## config.mk

```make
export PLATFORM = ihp-sg13g2
export DESIGN_NAME = pulse_meter
export DESIGN_NICKNAME = d
export VERILOG_FILES = /design/src/rtl/pulse_meter_pkg.sv /design/src/rtl/pulse_meter_fifo.sv /design/src/rtl/pulse_meter.sv
export SDC_FILE = /design/constraint.sdc
export NUM_CORES = 1
export LEC_CHECK = 0
export BUFFER_PORTS_ARGS = -buffer_cell sg13g2_buf_2
export CAP_MARGIN = 20
export CORE_ASPECT_RATIO = 0.75
export CORE_UTILIZATION = 33
export CTS_BUF_LIST = sg13g2_buf_4
export DETAILED_ROUTE_END_ITERATION = 12
export PLACE_DENSITY = 0.52
export SETUP_SLACK_MARGIN = 0.5
export SLEW_MARGIN = 15
export SYNTH_ARGS = -nofsm -noshare
export SYNTH_HDL_FRONTEND = slang
export SYNTH_SLANG_ARGS = --single-unit
```

## constraint.sdc

```tcl
create_clock -name clock -period 2.3 [get_ports clock]
set_input_delay 0.23 -clock clock [delete_from_list [all_inputs] [get_ports clock]]
set_output_delay 0.23 -clock clock [all_outputs]
set_load 0.01 [all_outputs]
```

## src/rtl/pulse_meter_pkg.sv

```systemverilog
// Shared types and defaults for the pulse-width meter.
package pulse_meter_pkg;

  localparam int CNT_W_DEF      = 16;
  localparam int FIFO_DEPTH_DEF = 4;

  typedef enum logic [1:0] {
    IDLE = 2'd0,
    HIGH = 2'd1,
    LOW  = 2'd2
  } state_e;

  typedef struct packed {
    logic                 level;
    logic                 sat;
    logic [CNT_W_DEF-1:0] cnt;
  } entry_t;

endpackage

```

## src/rtl/pulse_meter_fifo.sv

```systemverilog
// Generic registered FIFO; head is read combinationally from storage.
module pulse_meter_fifo #(
  parameter int W     = 18,
  parameter int DEPTH = 4
) (
  input  logic         clock,
  input  logic         reset,
  input  logic         push,
  input  logic         pop,
  input  logic [W-1:0] din,
  output logic         full,
  output logic         empty,
  output logic [W-1:0] head
);

  localparam int AW = (DEPTH > 1) ? $clog2(DEPTH) : 1;
  localparam int CW = AW + 1;

  logic [W-1:0]  mem_q [DEPTH];
  logic [AW-1:0] rd_q, rd_d, wr_q, wr_d;
  logic [CW-1:0] cnt_q, cnt_d;
  logic          do_push, do_pop;

  assign empty = (cnt_q == '0);
  assign full  = (cnt_q == CW'(DEPTH));
  assign head  = mem_q[rd_q];

  // A full FIFO still accepts a push when the head leaves on the same edge.
  assign do_pop  = pop & ~empty;
  assign do_push = push & (~full | do_pop);

  always_comb begin
    rd_d  = rd_q;
    wr_d  = wr_q;
    cnt_d = cnt_q;
    if (do_pop)  rd_d = rd_q + AW'(1);
    if (do_push) wr_d = wr_q + AW'(1);
    case ({do_push, do_pop})
      2'b10:   cnt_d = cnt_q + CW'(1);
      2'b01:   cnt_d = cnt_q - CW'(1);
      default: cnt_d = cnt_q;
    endcase
  end

  always_ff @(posedge clock or negedge reset) begin
    if (!reset) begin
      rd_q  <= '0;
      wr_q  <= '0;
      cnt_q <= '0;
    end else begin
      rd_q  <= rd_d;
      wr_q  <= wr_d;
      cnt_q <= cnt_d;
    end
  end

  always_ff @(posedge clock) begin
    if (do_push) mem_q[wr_q] <= din;
  end

endmodule

```

## src/rtl/pulse_meter.sv

```systemverilog
// Measures high-pulse widths of a filtered level and queues them for readout.
// Define PULSE_METER_LOW_EN to also measure and report the low gaps between pulses.
module pulse_meter
  import pulse_meter_pkg::*;
#(
  parameter int CNT_W      = CNT_W_DEF,
  parameter int FIFO_DEPTH = FIFO_DEPTH_DEF
) (
  input  logic             clock,
  input  logic             reset,
  input  logic             sig_in,
  output logic [CNT_W-1:0] meas_data,
  output logic             meas_level,
  output logic             meas_sat,
  output logic             meas_valid,
  input  logic             meas_ready,
  output logic             ovf,
  input  logic             clr_ovf
);

  typedef struct packed {
    logic             level;
    logic             sat;
    logic [CNT_W-1:0] cnt;
  } meas_entry_t;

  function automatic logic [CNT_W-1:0] sat_inc(input logic [CNT_W-1:0] v);
    return (&v) ? v : v + CNT_W'(1);
  endfunction

  state_e           state_q, state_d;
  logic [CNT_W-1:0] cnt_q, cnt_d;
  logic             sat_q, sat_d;
  logic             sig_dly_q;
  logic             ovf_q, ovf_d;
  logic             rise, fall;
  logic             push, pop, full, empty;
  meas_entry_t      push_entry, head;

  assign rise = sig_in & ~sig_dly_q;
  assign fall = ~sig_in & sig_dly_q;

  always_comb begin
    state_d    = state_q;
    cnt_d      = cnt_q;
    sat_d      = sat_q;
    push       = 1'b0;
    push_entry = '{level: 1'b1, sat: sat_q, cnt: cnt_q};
    case (state_q)
      IDLE: begin
        if (rise) begin
          cnt_d   = CNT_W'(1);
          sat_d   = 1'b0;
          state_d = HIGH;
        end
      end
      HIGH: begin
        if (fall) begin
          push  = 1'b1;
          sat_d = 1'b0;
`ifdef PULSE_METER_LOW_EN
          // The sample that saw the fall is the first low cycle of the gap.
          cnt_d   = CNT_W'(1);
          state_d = LOW;
`else
          cnt_d   = '0;
          state_d = IDLE;
`endif
        end else if (sig_in) begin
          cnt_d = sat_inc(cnt_q);
          if (&cnt_q) sat_d = 1'b1;
        end
      end
`ifdef PULSE_METER_LOW_EN
      LOW: begin
        if (rise) begin
          push             = 1'b1;
          push_entry.level = 1'b0;
          cnt_d            = CNT_W'(1);
          sat_d            = 1'b0;
          state_d          = HIGH;
        end else if (!sig_in) begin
          cnt_d = sat_inc(cnt_q);
          if (&cnt_q) sat_d = 1'b1;
        end
      end
`endif
      default: state_d = IDLE;
    endcase
  end

  assign pop = meas_ready & ~empty;

  // A drop on the same edge as a clear leaves the flag set.
  always_comb begin
    ovf_d = clr_ovf ? 1'b0 : ovf_q;
    if (push && full && !pop) ovf_d = 1'b1;
  end

  always_ff @(posedge clock or negedge reset) begin
    if (!reset) begin
      state_q   <= IDLE;
      cnt_q     <= '0;
      sat_q     <= 1'b0;
      sig_dly_q <= 1'b0;
      ovf_q     <= 1'b0;
    end else begin
      state_q   <= state_d;
      cnt_q     <= cnt_d;
      sat_q     <= sat_d;
      sig_dly_q <= sig_in;
      ovf_q     <= ovf_d;
    end
  end

  pulse_meter_fifo #(
    .W     ($bits(meas_entry_t)),
    .DEPTH (FIFO_DEPTH)
  ) u_fifo (
    .clock (clock),
    .reset (reset),
    .push  (push),
    .pop   (pop),
    .din   (push_entry),
    .full  (full),
    .empty (empty),
    .head  (head)
  );

  // Storage is not reset, so the outputs read as zero whenever nothing is queued.
  assign meas_valid = ~empty;
  assign meas_data  = empty ? '0 : head.cnt;
  assign meas_sat   = ~empty & head.sat;
  assign meas_level = ~empty & head.level;
  assign ovf        = ovf_q;

endmodule

```

==> flow_summary_export.csv, run 1 <==
group,metric,value,unit
logic_synthesis,synth_top_area_cell,"dfrbpq_1",
sta,worst_slack,0.6821,ns
floorplan,start_util,33.99,%
logic_synthesis,ys_seq_area_share,54.17,%
route,routed_wl,13.98,mm
layout,diodes,0,
cts,clock_latency,0.30,ns
sta,finalCritPeriodShare,70.34,%
sta,slew_violations,0,
critical_path,cp-start-kind,"register",
sta,fin_setup_tns,0,ns
global_routing,grt_pass1_wl,22.33,mm
layout,areaGrowthSynthToFinish,8.701,%
power_and_ir_drop,ir_drop,4.189,mV
global_routing,grt_max_degree,17,
floorplan,die_x,221.3,µm
global_routing,antenna_found_initial,0,
status,failed_checks,"max-fanout violations",
route,first_iter_violations,117,
placed_design,placed_area,9001,µm²
critical_path,critPathArrivalTime,1.80,ns
sta,hold_viol,0,
logic_synthesis,yosys_warnings,1,
layout,fin_area,9339,µm²
cts,cts.clk_slew.worst_paths,0.05,ns
floorplan,ios,25,
critical_path,crit_path_end_kind,"register",
sta,setup_viol_count_final,0,
route,ant_nets,0,
floorplan,core,25280,µm²
sta,fin_hold_ws,0.05477,ns
route,wl_per_cell,28.01,µm
route,detail_route.drc_violations,0,
logic_synthesis,yosysUniqueCellTypes,34,
power_and_ir_drop,p_leak,1038,nW
sta,rsz0062_at_grt,"false",
status,status,"complete, but fails checks",
logic_synthesis,synth_area,8591,µm²
cts,cts_tree,"built",
route,dr.pass1.iters,4,
sta,finalCriticalPeriod,1.618,ns
sta,drv_fanout,1,
cts,htreeDepth,4,
logic_synthesis,ys_dominant_reg_cell,"dfrbpq_1",
layout,final_util,36.94,%
global_routing,grt_pass1_vias,3209,
power_and_ir_drop,power_density,433.3,nW/µm²
critical_path,cp.required,2.48,ns
sta,finalClockSkew,0.005245,ns
placed_design,dp.cells,473,
placed_design,globalplace.congestion,0.4725,
critical_path,setup.worst_path.class,"reg2reg",
sta,slew_headroom,82.95,%
logic_synthesis,synth-seq-cells,95,
floorplan,rows,36,
placed_design,numPortBuffers,24,
floorplan,taps,0,
sta,worst_pin_slew,0.4274,ns
logic_synthesis,synth_cells,397,
placed_design,preCtsSetupSlack,0.4806,ns
floorplan,die_y,174.7,µm
global_routing,grt_overflow_total,0,
cts,cts_buffers,17,
route,viasPerCell,6.082,
logic_synthesis,synth.avg_cell_area,21.64,µm²
critical_path,crit_path_max_fanout,7,
layout,instances_no_fill,499,
logic_synthesis,synth_top_cells_by_area,"dfrbpq_1 (54%), mux2_1 (13%), mux4_1 (7.5%)",
cts,cts-root-buf,"buf_4",
min_path,hold_class,"in2reg",
cts,clock_path_buffers,2,
logic_synthesis,yosysTopAreaCellShare,54.17,%
global_routing,grt_use_total,5.104,%
power_and_ir_drop,total_power,4.047,mW
floorplan,fp.dieArea,38670,µm²
layout,fin_nets,505,
run,cap_violations,0,
layout,drive_gt1_share,11.42,%
cts,cts.sinks,95,
placed_design,place_hpwl,10.29,mm
sta,max_clock_freq,0.6181,GHz
route,vias,3035,
layout,num-fill-cells,1570,
[cells by family (layout without fill, tap and decap cells)]
kind of cell    count (synthesis)  count (layout)  synth area share, %
simple gates                  107             107                11.34
flops                          95              95                54.17
buf+inv                        53              88                6.610
other cells                     1              68              0.08448
xor+xnor                        5               5               0.8448
mux                            77              77                20.21
compound gates                 59              59                6.737
[timing repair]
action,CTS,global route
hold buffers,0,0
gates resized for setup,0,4
setup buffers,0,8
endpoints found under the setup margin,0,53
[critical path, stage by stage, from the launching register on]
cell      delay, ns
dfrbpq_1       0.24
nand3b_1       0.31
a21oi_2        0.20
nand2_1        0.11
or2_1          0.20
buf_1          0.25
mux2_1         0.19
[routing by layer]
layer,wire [µm],global-route usage [%]
Metal2,7090,11.54
Metal5,0,0
Metal3,6798,9.052
Metal4,87,0.01126
[path summary, 6_finish.rpt]
check | startpoint | endpoint | slack (ns) | depth (start not counted)
hold / removal | sig_in | sig_dly_q$_DFF_PN0_ | 0.05 | 1
setup / recovery | sig_dly_q$_DFF_PN0_ | u_fifo.mem_q[1][12]$_DFFE_PP_ | 0.68 | 6
hold reg to reg | u_fifo.mem_q[3][0]$_DFFE_PP_ | u_fifo.mem_q[3][0]$_DFFE_PP_ | 0.29 | 2
min in group asynchronous | reset | sat_q$_DFFE_PN0P_ | 0.17 | 1
max in group asynchronous | reset | ovf$_DFFE_PN0P_ | 1.82 | 2
setup reg to reg | sig_dly_q$_DFF_PN0_ | u_fifo.mem_q[1][12]$_DFFE_PP_ | 0.68 | 6
[cell usage in the layout, fill, tap and decap left out, types with 3 or more instances in the layout]
master	netlist	routed
a21o_1	6	6
a21oi_1	16	16
and2_1	4	4
buf_1	19	30
buf_2	10	29
buf_4	9	20
dfrbpq_1	95	94
inv_1	8	9
mux2_1	60	60
mux4_1	17	17
nand2_1	27	27
nand2b_1	8	8
nand3_1	6	6
nand3b_1	6	6
nand4_1	4	4
nor2_1	13	13
nor2b_1	18	18
nor3_1	9	8
nor4_1	3	3
o21ai_1	33	33
tiehi	1	68
xnor2_1	4	4
[power breakdown]
part           switching, mW  total, mW  internal (mW)
logic                  0.341      0.859          0.517
registers              0.113       2.57           2.45
clock network          0.350      0.622          0.271
total                  0.804       4.05           3.24
[synth_stat cells (7+ instances only)]
cell type,count
mux4_1,17
buf_8,7
nor3_1,9
nor2_1,13
nand2b_1,8
nand2_1,27
inv_1,8
buf_1,19
a21oi_1,16
buf_2,10
buf_4,9
dfrbpq_1,95
nor2b_1,18
mux2_1,60
o21ai_1,33
[registers in the layout (all words and copies together), names as in the netlist]
name          count
sat_q             1
cnt_q            16
state_q           1
u_fifo.rd_q       2
u_fifo.cnt_q      3
ovf               1
u_fifo.wr_q       2
sig_dly_q         1
u_fifo.mem_q     68
[cell type report]
type / count / area, µm² / share of cell area (%)
Sequential cell: 95 / 4656 / 49.85
Tie cell: 68 / 493.5 / 5.285
Inverter: 8 / 43.55 / 0.4663
Clock buffer: 17 / 246.8 / 2.642
Multi-Input combinational cell: 248 / 3369 / 36.08
Clock inverter: 1 / 5.443 / 0.05829
Timing Repair Buffer: 62 / 524.4 / 5.615
Note: power is estimated with default switching activity, not from simulation.
==> inputs of run 2 (changes only) <==
Clock period 2.3 ns to 1.6 ns, I/O delays scaled along.
==> flow_summary_export.csv, run 2 (synthesized netlist as in run 1, its figures left out) <==
group,metric,value,unit
placed_design,globalplace.congestion,0.4640,
floorplan,ios,25,
global_routing,use_metal2,11.59,%
floorplan,die_x,221.3,µm
layout,max_flop_register,"u_fifo.mem_q",
power_and_ir_drop,power_density,601.3,nW/µm²
layout,instances_no_fill,544,
cts,htreeDepth,4,
cts,cts.clk_slew.worst_paths,0.05,ns
layout,layout_commonest_cell,"dfrbpq_1",
global_routing,grt_overflow_total,0,
critical_path,critPathMaxStageDelay,0.25,ns
floorplan,die_y,174.7,µm
global_routing,gr-usage-metal3,9.365,%
run,cap_violations,0,
cts,cts.sinks,95,
power_and_ir_drop,intPower,4.951,mW
power_and_ir_drop,p_switching,1.234,mW
route,first_iter_violations,117,
critical_path,crit_slowest_cell,"mux4_1",
placed_design,numPortBuffers,24,
global_routing,grt.busiest_layer,"Metal2",
floorplan,fp.dieArea,38670,µm²
sta,setup_viol_count_final,0,
global_routing,antenna_found_initial,0,
cts,clock_latency,0.29,ns
floorplan,start_util,33.99,%
status,status,"complete, but fails checks",
cts,clock_path_buffers,2,
placed_design,dp.cells,483,
power_and_ir_drop,p_leak,998.6,nW
layout,final_cell_mix,"dfrbpq_1 (75), tiehi (68), mux2_1 (60)",
sta,finalCritPeriodShare,77.33,%
layout,final_util,40.70,%
critical_path,worstPathCellList,"buf_8, mux4_1, nor2b_1, buf_2",
cts,cts_buffers,17,
route,viasPerCell,5.779,
layout,largest_reg_flops,68,
placed_design,place_hpwl,10.30,mm
global_routing,grtUsagemetal4,0,%
sta,rsz0062_at_grt,"true",
sta,finalClockSkew,0.005997,ns
min_path,hold_class,"in2reg",
critical_path,setup.worst_path.class,"reg2out",
sta,slew_headroom,90.41,%
critical_path,critical_path_buf_inv_count,2,
route,wl_per_cell,26.31,µm
sta,worst_pin_slew,0.2406,ns
route,dr.pass1.iters,4,
critical_path,cp-start-kind,"register",
route,vias,3144,
global_routing,grt_use_total,5.199,%
power_and_ir_drop,switching_share,19.94,%
power_and_ir_drop,clockPowerShare,14.4,%
route,detail_route.drc_violations,0,
status,failed_checks,"max-fanout violations",
critical_path,path_delay_family,"multiplexers",
critical_path,crit_path_end_kind,"output port",
floorplan,core,25280,µm²
global_routing,grt_max_degree,17,
global_routing,grt_pass1_vias,3448,
floorplan,taps,0,
critical_path,critPathArrivalTime,1.08,ns
critical_path,crit_path_max_fanout,8,
sta,drv_fanout,1,
layout,drive_gt1_share,23.16,%
layout,fin_nets,550,
route,ant_nets,0,
power_and_ir_drop,ir_drop,10.66,mV
cts,cts_tree,"built",
critical_path,cp.required,1.44,ns
sta,finalCriticalPeriod,1.237,ns
route,routed_wl,14.32,mm
layout,diodes,0,
layout,areaGrowthSynthToFinish,19.75,%
sta,slew_violations,0,
power_and_ir_drop,pwr-share-seq,59.3,%
sta,max_clock_freq,0.8082,GHz
cts,cts-root-buf,"buf_4",
global_routing,grt_pass1_wl,23.03,mm
sta,hold_viol,0,
layout,reg_top3,"u_fifo.mem_q x68, cnt_q x16, u_fifo.cnt_q x3",
floorplan,rows,36,
power_and_ir_drop,power_frac_comb,26.3,%
sta,fin_setup_tns,0,ns
run 2: cell count changes in the layout (fill, tap and decap cells not counted), moves of 9 or more:
cell / before / now
buf_1: 30 / 48
dfrbpq_2: 1 / 20
nand2_2: 0 / 9
buf_8: 0 / 18
nand2_1: 27 / 18
dfrbpq_1: 94 / 75
run 2: final timing paths:
path                                               startpoint  depth (start not counted)                            end  slack, ns
worst min-delay path                                  clr_ovf                          3                ovf$_DFFE_PN0P_       0.05
worst max register to register           cnt_q[3]$_DFFE_PN0P_                          8          cnt_q[10]$_DFFE_PN0P_       0.42
max in group asynchronous                               reset                          2           cnt_q[5]$_DFFE_PN0P_       1.19
worst min register to register  u_fifo.mem_q[3][13]$_DFFE_PP_                          2  u_fifo.mem_q[3][13]$_DFFE_PP_       0.29
worst max-delay path               u_fifo.rd_q[0]$_DFFE_PN0P_                          4                   meas_data[2]       0.36
min in group asynchronous                               reset                          1         state_q[0]$_DFFE_PN0P_       0.10
run 2: layout make-up:
type                       instances  area [µm²]
clock inverter                     1       5.443
sequential                        95        4690
clock buffer                      17       246.8
inverter                           8       56.25
multi-input combinational        248        3476
fill                            1508       14990
timing repair buffer             107        1319
tie                               68       493.5
run 2: metal layers:
layer | wire (µm) | vias up
Metal5 | 0 | -
Metal4 | 222 | 0
Metal3 | 6955 | 37
Metal2 | 7137 | 1404
Metal1 | - | 1703
run 2: per-stage QoR:
stage          setup slack [ns]  area (µm²)  power, mW  hold WS (ns)
3_3_place_gp             0.2030        9103      4.983        0.2732
4_1_cts                  0.3303        9885      6.093       0.03500
5_1_grt                  0.2660       10290      6.470       0.01898
3_5_place_dp             0.2380        9103      5.001        0.2786
2_1_floorplan            0.3895        9197      4.768        0.1922
6_report                 0.3628       10290      6.186       0.04837
run 2: worst register-to-register path, delay by kind of cell, from the launching register on:
family,cells,stage delay (ns)
flops,1,0.19
simple gates,3,0.36
compound gates,2,0.23
buf+inv,3,0.28
run 2: what timing repair did:
| action | CTS | global route |
|---|---|---|
| setup endpoints to repair | 105 | 105 |
| pin swaps | 26 | 25 |
| resized for setup | 54 | 50 |
| endpoints found under the hold margin | 1 | 0 |
| setup buffers | 33 | 9 |
| hold buffers | 1 | 0 |
run 2: power groups by stage:
stage	Clock (mW)	Sequential, mW	Combinational [mW]
floorplan	0	3.63	1.14
global route	1.02	3.69	1.76
CTS	0.922	3.68	1.49
finish	0.893	3.67	1.62
global placement	0	3.72	1.27
detailed placement	0	3.73	1.28
==> inputs of run 3 (changes only) <==
Settings changed: PLACE_DENSITY 0.52 to 0.54.
Clock period 1.6 ns to 1.07 ns, I/O delays scaled along.
==> flow_summary_export.csv, run 3 (synthesized netlist as in run 1, its figures left out) <==
group,metric,value,unit
status,status,"complete, but fails checks",
status,failed_checks,"max-fanout violations, negative setup slack",
sta,slew_violations,0,
layout,reg_top3,"u_fifo.mem_q x68, cnt_q x16, u_fifo.cnt_q x3",
layout,drive_gt1_share,24.24,%
layout,seq_area,4674,µm²
cts,cts_buffers,17,
power_and_ir_drop,ir_drop,8.832,mV
placed_design,globalplace.congestion,0.4484,
cts,clock_latency,0.29,ns
cts,cts.sinks,95,
sta,setup_viol_count_final,84,
layout,fin_nets,567,
layout,areaGrowthSynthToFinish,24.22,%
floorplan,taps,0,
floorplan,die_x,221.3,µm
sta,worst_pin_slew,0.2417,ns
route,drt-metal2-wl,7.581,mm
placed_design,numPortBuffers,24,
global_routing,gr-usage-metal3,9.563,%
global_routing,grt.busiest_layer,"Metal2",
route,detail_route.drc_violations,0,
route,ant_nets,0,
layout,largest_reg_flops,68,
global_routing,grt_use_total,5.387,%
power_and_ir_drop,power_density,897.0,nW/µm²
layout,num-fill-cells,1500,
floorplan,die_y,174.7,µm
global_routing,grt_max_degree,17,
critical_path,path_delay_family,"flip-flops",
sta,slew_headroom,90.36,%
sta,worst_slack,-0.09386,ns
global_routing,grtUsagemetal4,0,%
layout,instances_no_fill,561,
floorplan,ios,25,
sta,max_clock_freq,0.8592,GHz
sta,finalCritPeriodShare,108.8,%
layout,max_flop_register,"u_fifo.mem_q",
floorplan,fp.dieArea,38670,µm²
min_path,hold_class,"in2reg",
critical_path,cp.required,0.96,ns
sta,finalCriticalPeriod,1.164,ns
critical_path,setup.worst_path.class,"reg2out",
cts,clock_path_buffers,2,
layout,layout_commonest_cell,"dfrbpq_1",
cts,cts_tree,"built",
route,viasPerCell,5.583,
critical_path,crit_path_max_fanout,8,
critical_path,critical_path_buf_inv_count,2,
cts,cts-root-buf,"buf_4",
route,routed_wl,14.71,mm
placed_design,place_hpwl,10.96,mm
route,first_iter_violations,103,
route,dr.pass1.iters,4,
sta,hold_viol,0,
critical_path,critPathMaxStageDelay,0.24,ns
power_and_ir_drop,p_leak,979.5,nW
floorplan,core,25280,µm²
global_routing,grt_overflow_total,0,
floorplan,rows,36,
global_routing,grt_pass1_vias,3533,
global_routing,use_metal2,12.18,%
route,wl_per_cell,26.22,µm
placed_design,dp.cells,523,
route,wl_metal3,7.068,mm
critical_path,critPathArrivalTime,1.06,ns
floorplan,start_util,33.99,%
layout,final_util,42.22,%
run,cap_violations,0,
cts,htreeDepth,4,
layout,final_cell_mix,"dfrbpq_1 (84), tiehi (68), mux2_1 (60)",
global_routing,antenna_found_initial,0,
layout,multiInputGateArea,3520,µm²
sta,rsz0062_at_grt,"true",
cts,cts.clk_slew.worst_paths,0.05,ns
route,metal4_length,58,µm
critical_path,cp-start-kind,"register",
critical_path,worstPathCellList,"buf_8, mux4_1, nor2b_1, buf_2",
route,vias,3132,
critical_path,crit_slowest_cell,"dfrbpq_2",
sta,finalClockSkew,0.006536,ns
critical_path,crit_path_end_kind,"output port",
layout,diodes,0,
global_routing,grt_pass1_wl,23.57,mm
sta,drv_fanout,1,
## run 3: timing repair
action	in CTS	in global routing
setup buffers	12	7
hold buffers	1	0
resized for setup	51	24
hold endpoints to repair	1	0
pin swaps	23	17
endpoints found under the setup margin	114	114
## run 3: through the flow
step	power, mW	instance area [µm²]	hold WS (ns)	worst slack, ns	TNS [ns]
finish	9.573	10670	0.04446	-0.09386	-3.181
global route	9.986	10670	0.008211	-0.2106	-13.19
CTS	9.321	10470	0.02743	-0.1683	-4.665
detailed placement	7.784	9723	0.2775	-0.1120	-1.992
global placement	7.752	9723	0.2724	-0.1313	-1.852
floorplan	7.528	9484	0.1392	-0.1358	-2.813
## run 3: path summary, 6_finish.rpt
kind | slack [ns] | start | cells past startpoint | end
worst max register to register | -0.07 | state_q[0]$_DFFE_PN0P_ | 7 | u_fifo.mem_q[3][8]$_DFFE_PP_
worst min-delay path | 0.04 | meas_ready | 4 | ovf$_DFFE_PN0P_
min in group asynchronous | 0.05 | reset | 1 | u_fifo.cnt_q[2]$_DFFE_PN0P_
worst min register to register | 0.29 | u_fifo.mem_q[3][11]$_DFFE_PP_ | 2 | u_fifo.mem_q[3][11]$_DFFE_PP_
max in group asynchronous | 0.71 | reset | 2 | cnt_q[6]$_DFFE_PN0P_
worst max-delay path | -0.09 | u_fifo.rd_q[0]$_DFFE_PN0P_ | 4 | meas_data[10]
## run 3: layout make-up
| class | instances | share of cell area (%) |
|---|---|---|
| clock buffers | 17 | 2.312 |
| clock inverters | 1 | 0.05100 |
| inverters | 8 | 0.5270 |
| multi-input cells | 248 | 32.98 |
| flip-flops and latches | 95 | 43.79 |
| tie cells | 68 | 4.624 |
| repair buffers | 124 | 15.71 |
## run 3: power by group
part           internal (mW)  total (mW)  switching [mW]
sequential              5.29        5.47           0.187
combinational           1.76        2.75           0.990
clock                  0.583        1.35           0.766
## run 3: metal layers
layer | up-vias | share of wire [%]
Metal1 | 1741 | -
Metal2 | 1378 | 52
Metal3 | 13 | 48
Metal4 | 0 | 0.39
Metal5 | - | 0
## run 3: worst register-to-register path, delay by kind of cell, from the launching register on
kind / cells / stage delay, ns
compound gates: 1 / 0.13
buf+inv: 3 / 0.32
simple gates: 2 / 0.24
mux: 1 / 0.13
flops: 1 / 0.20
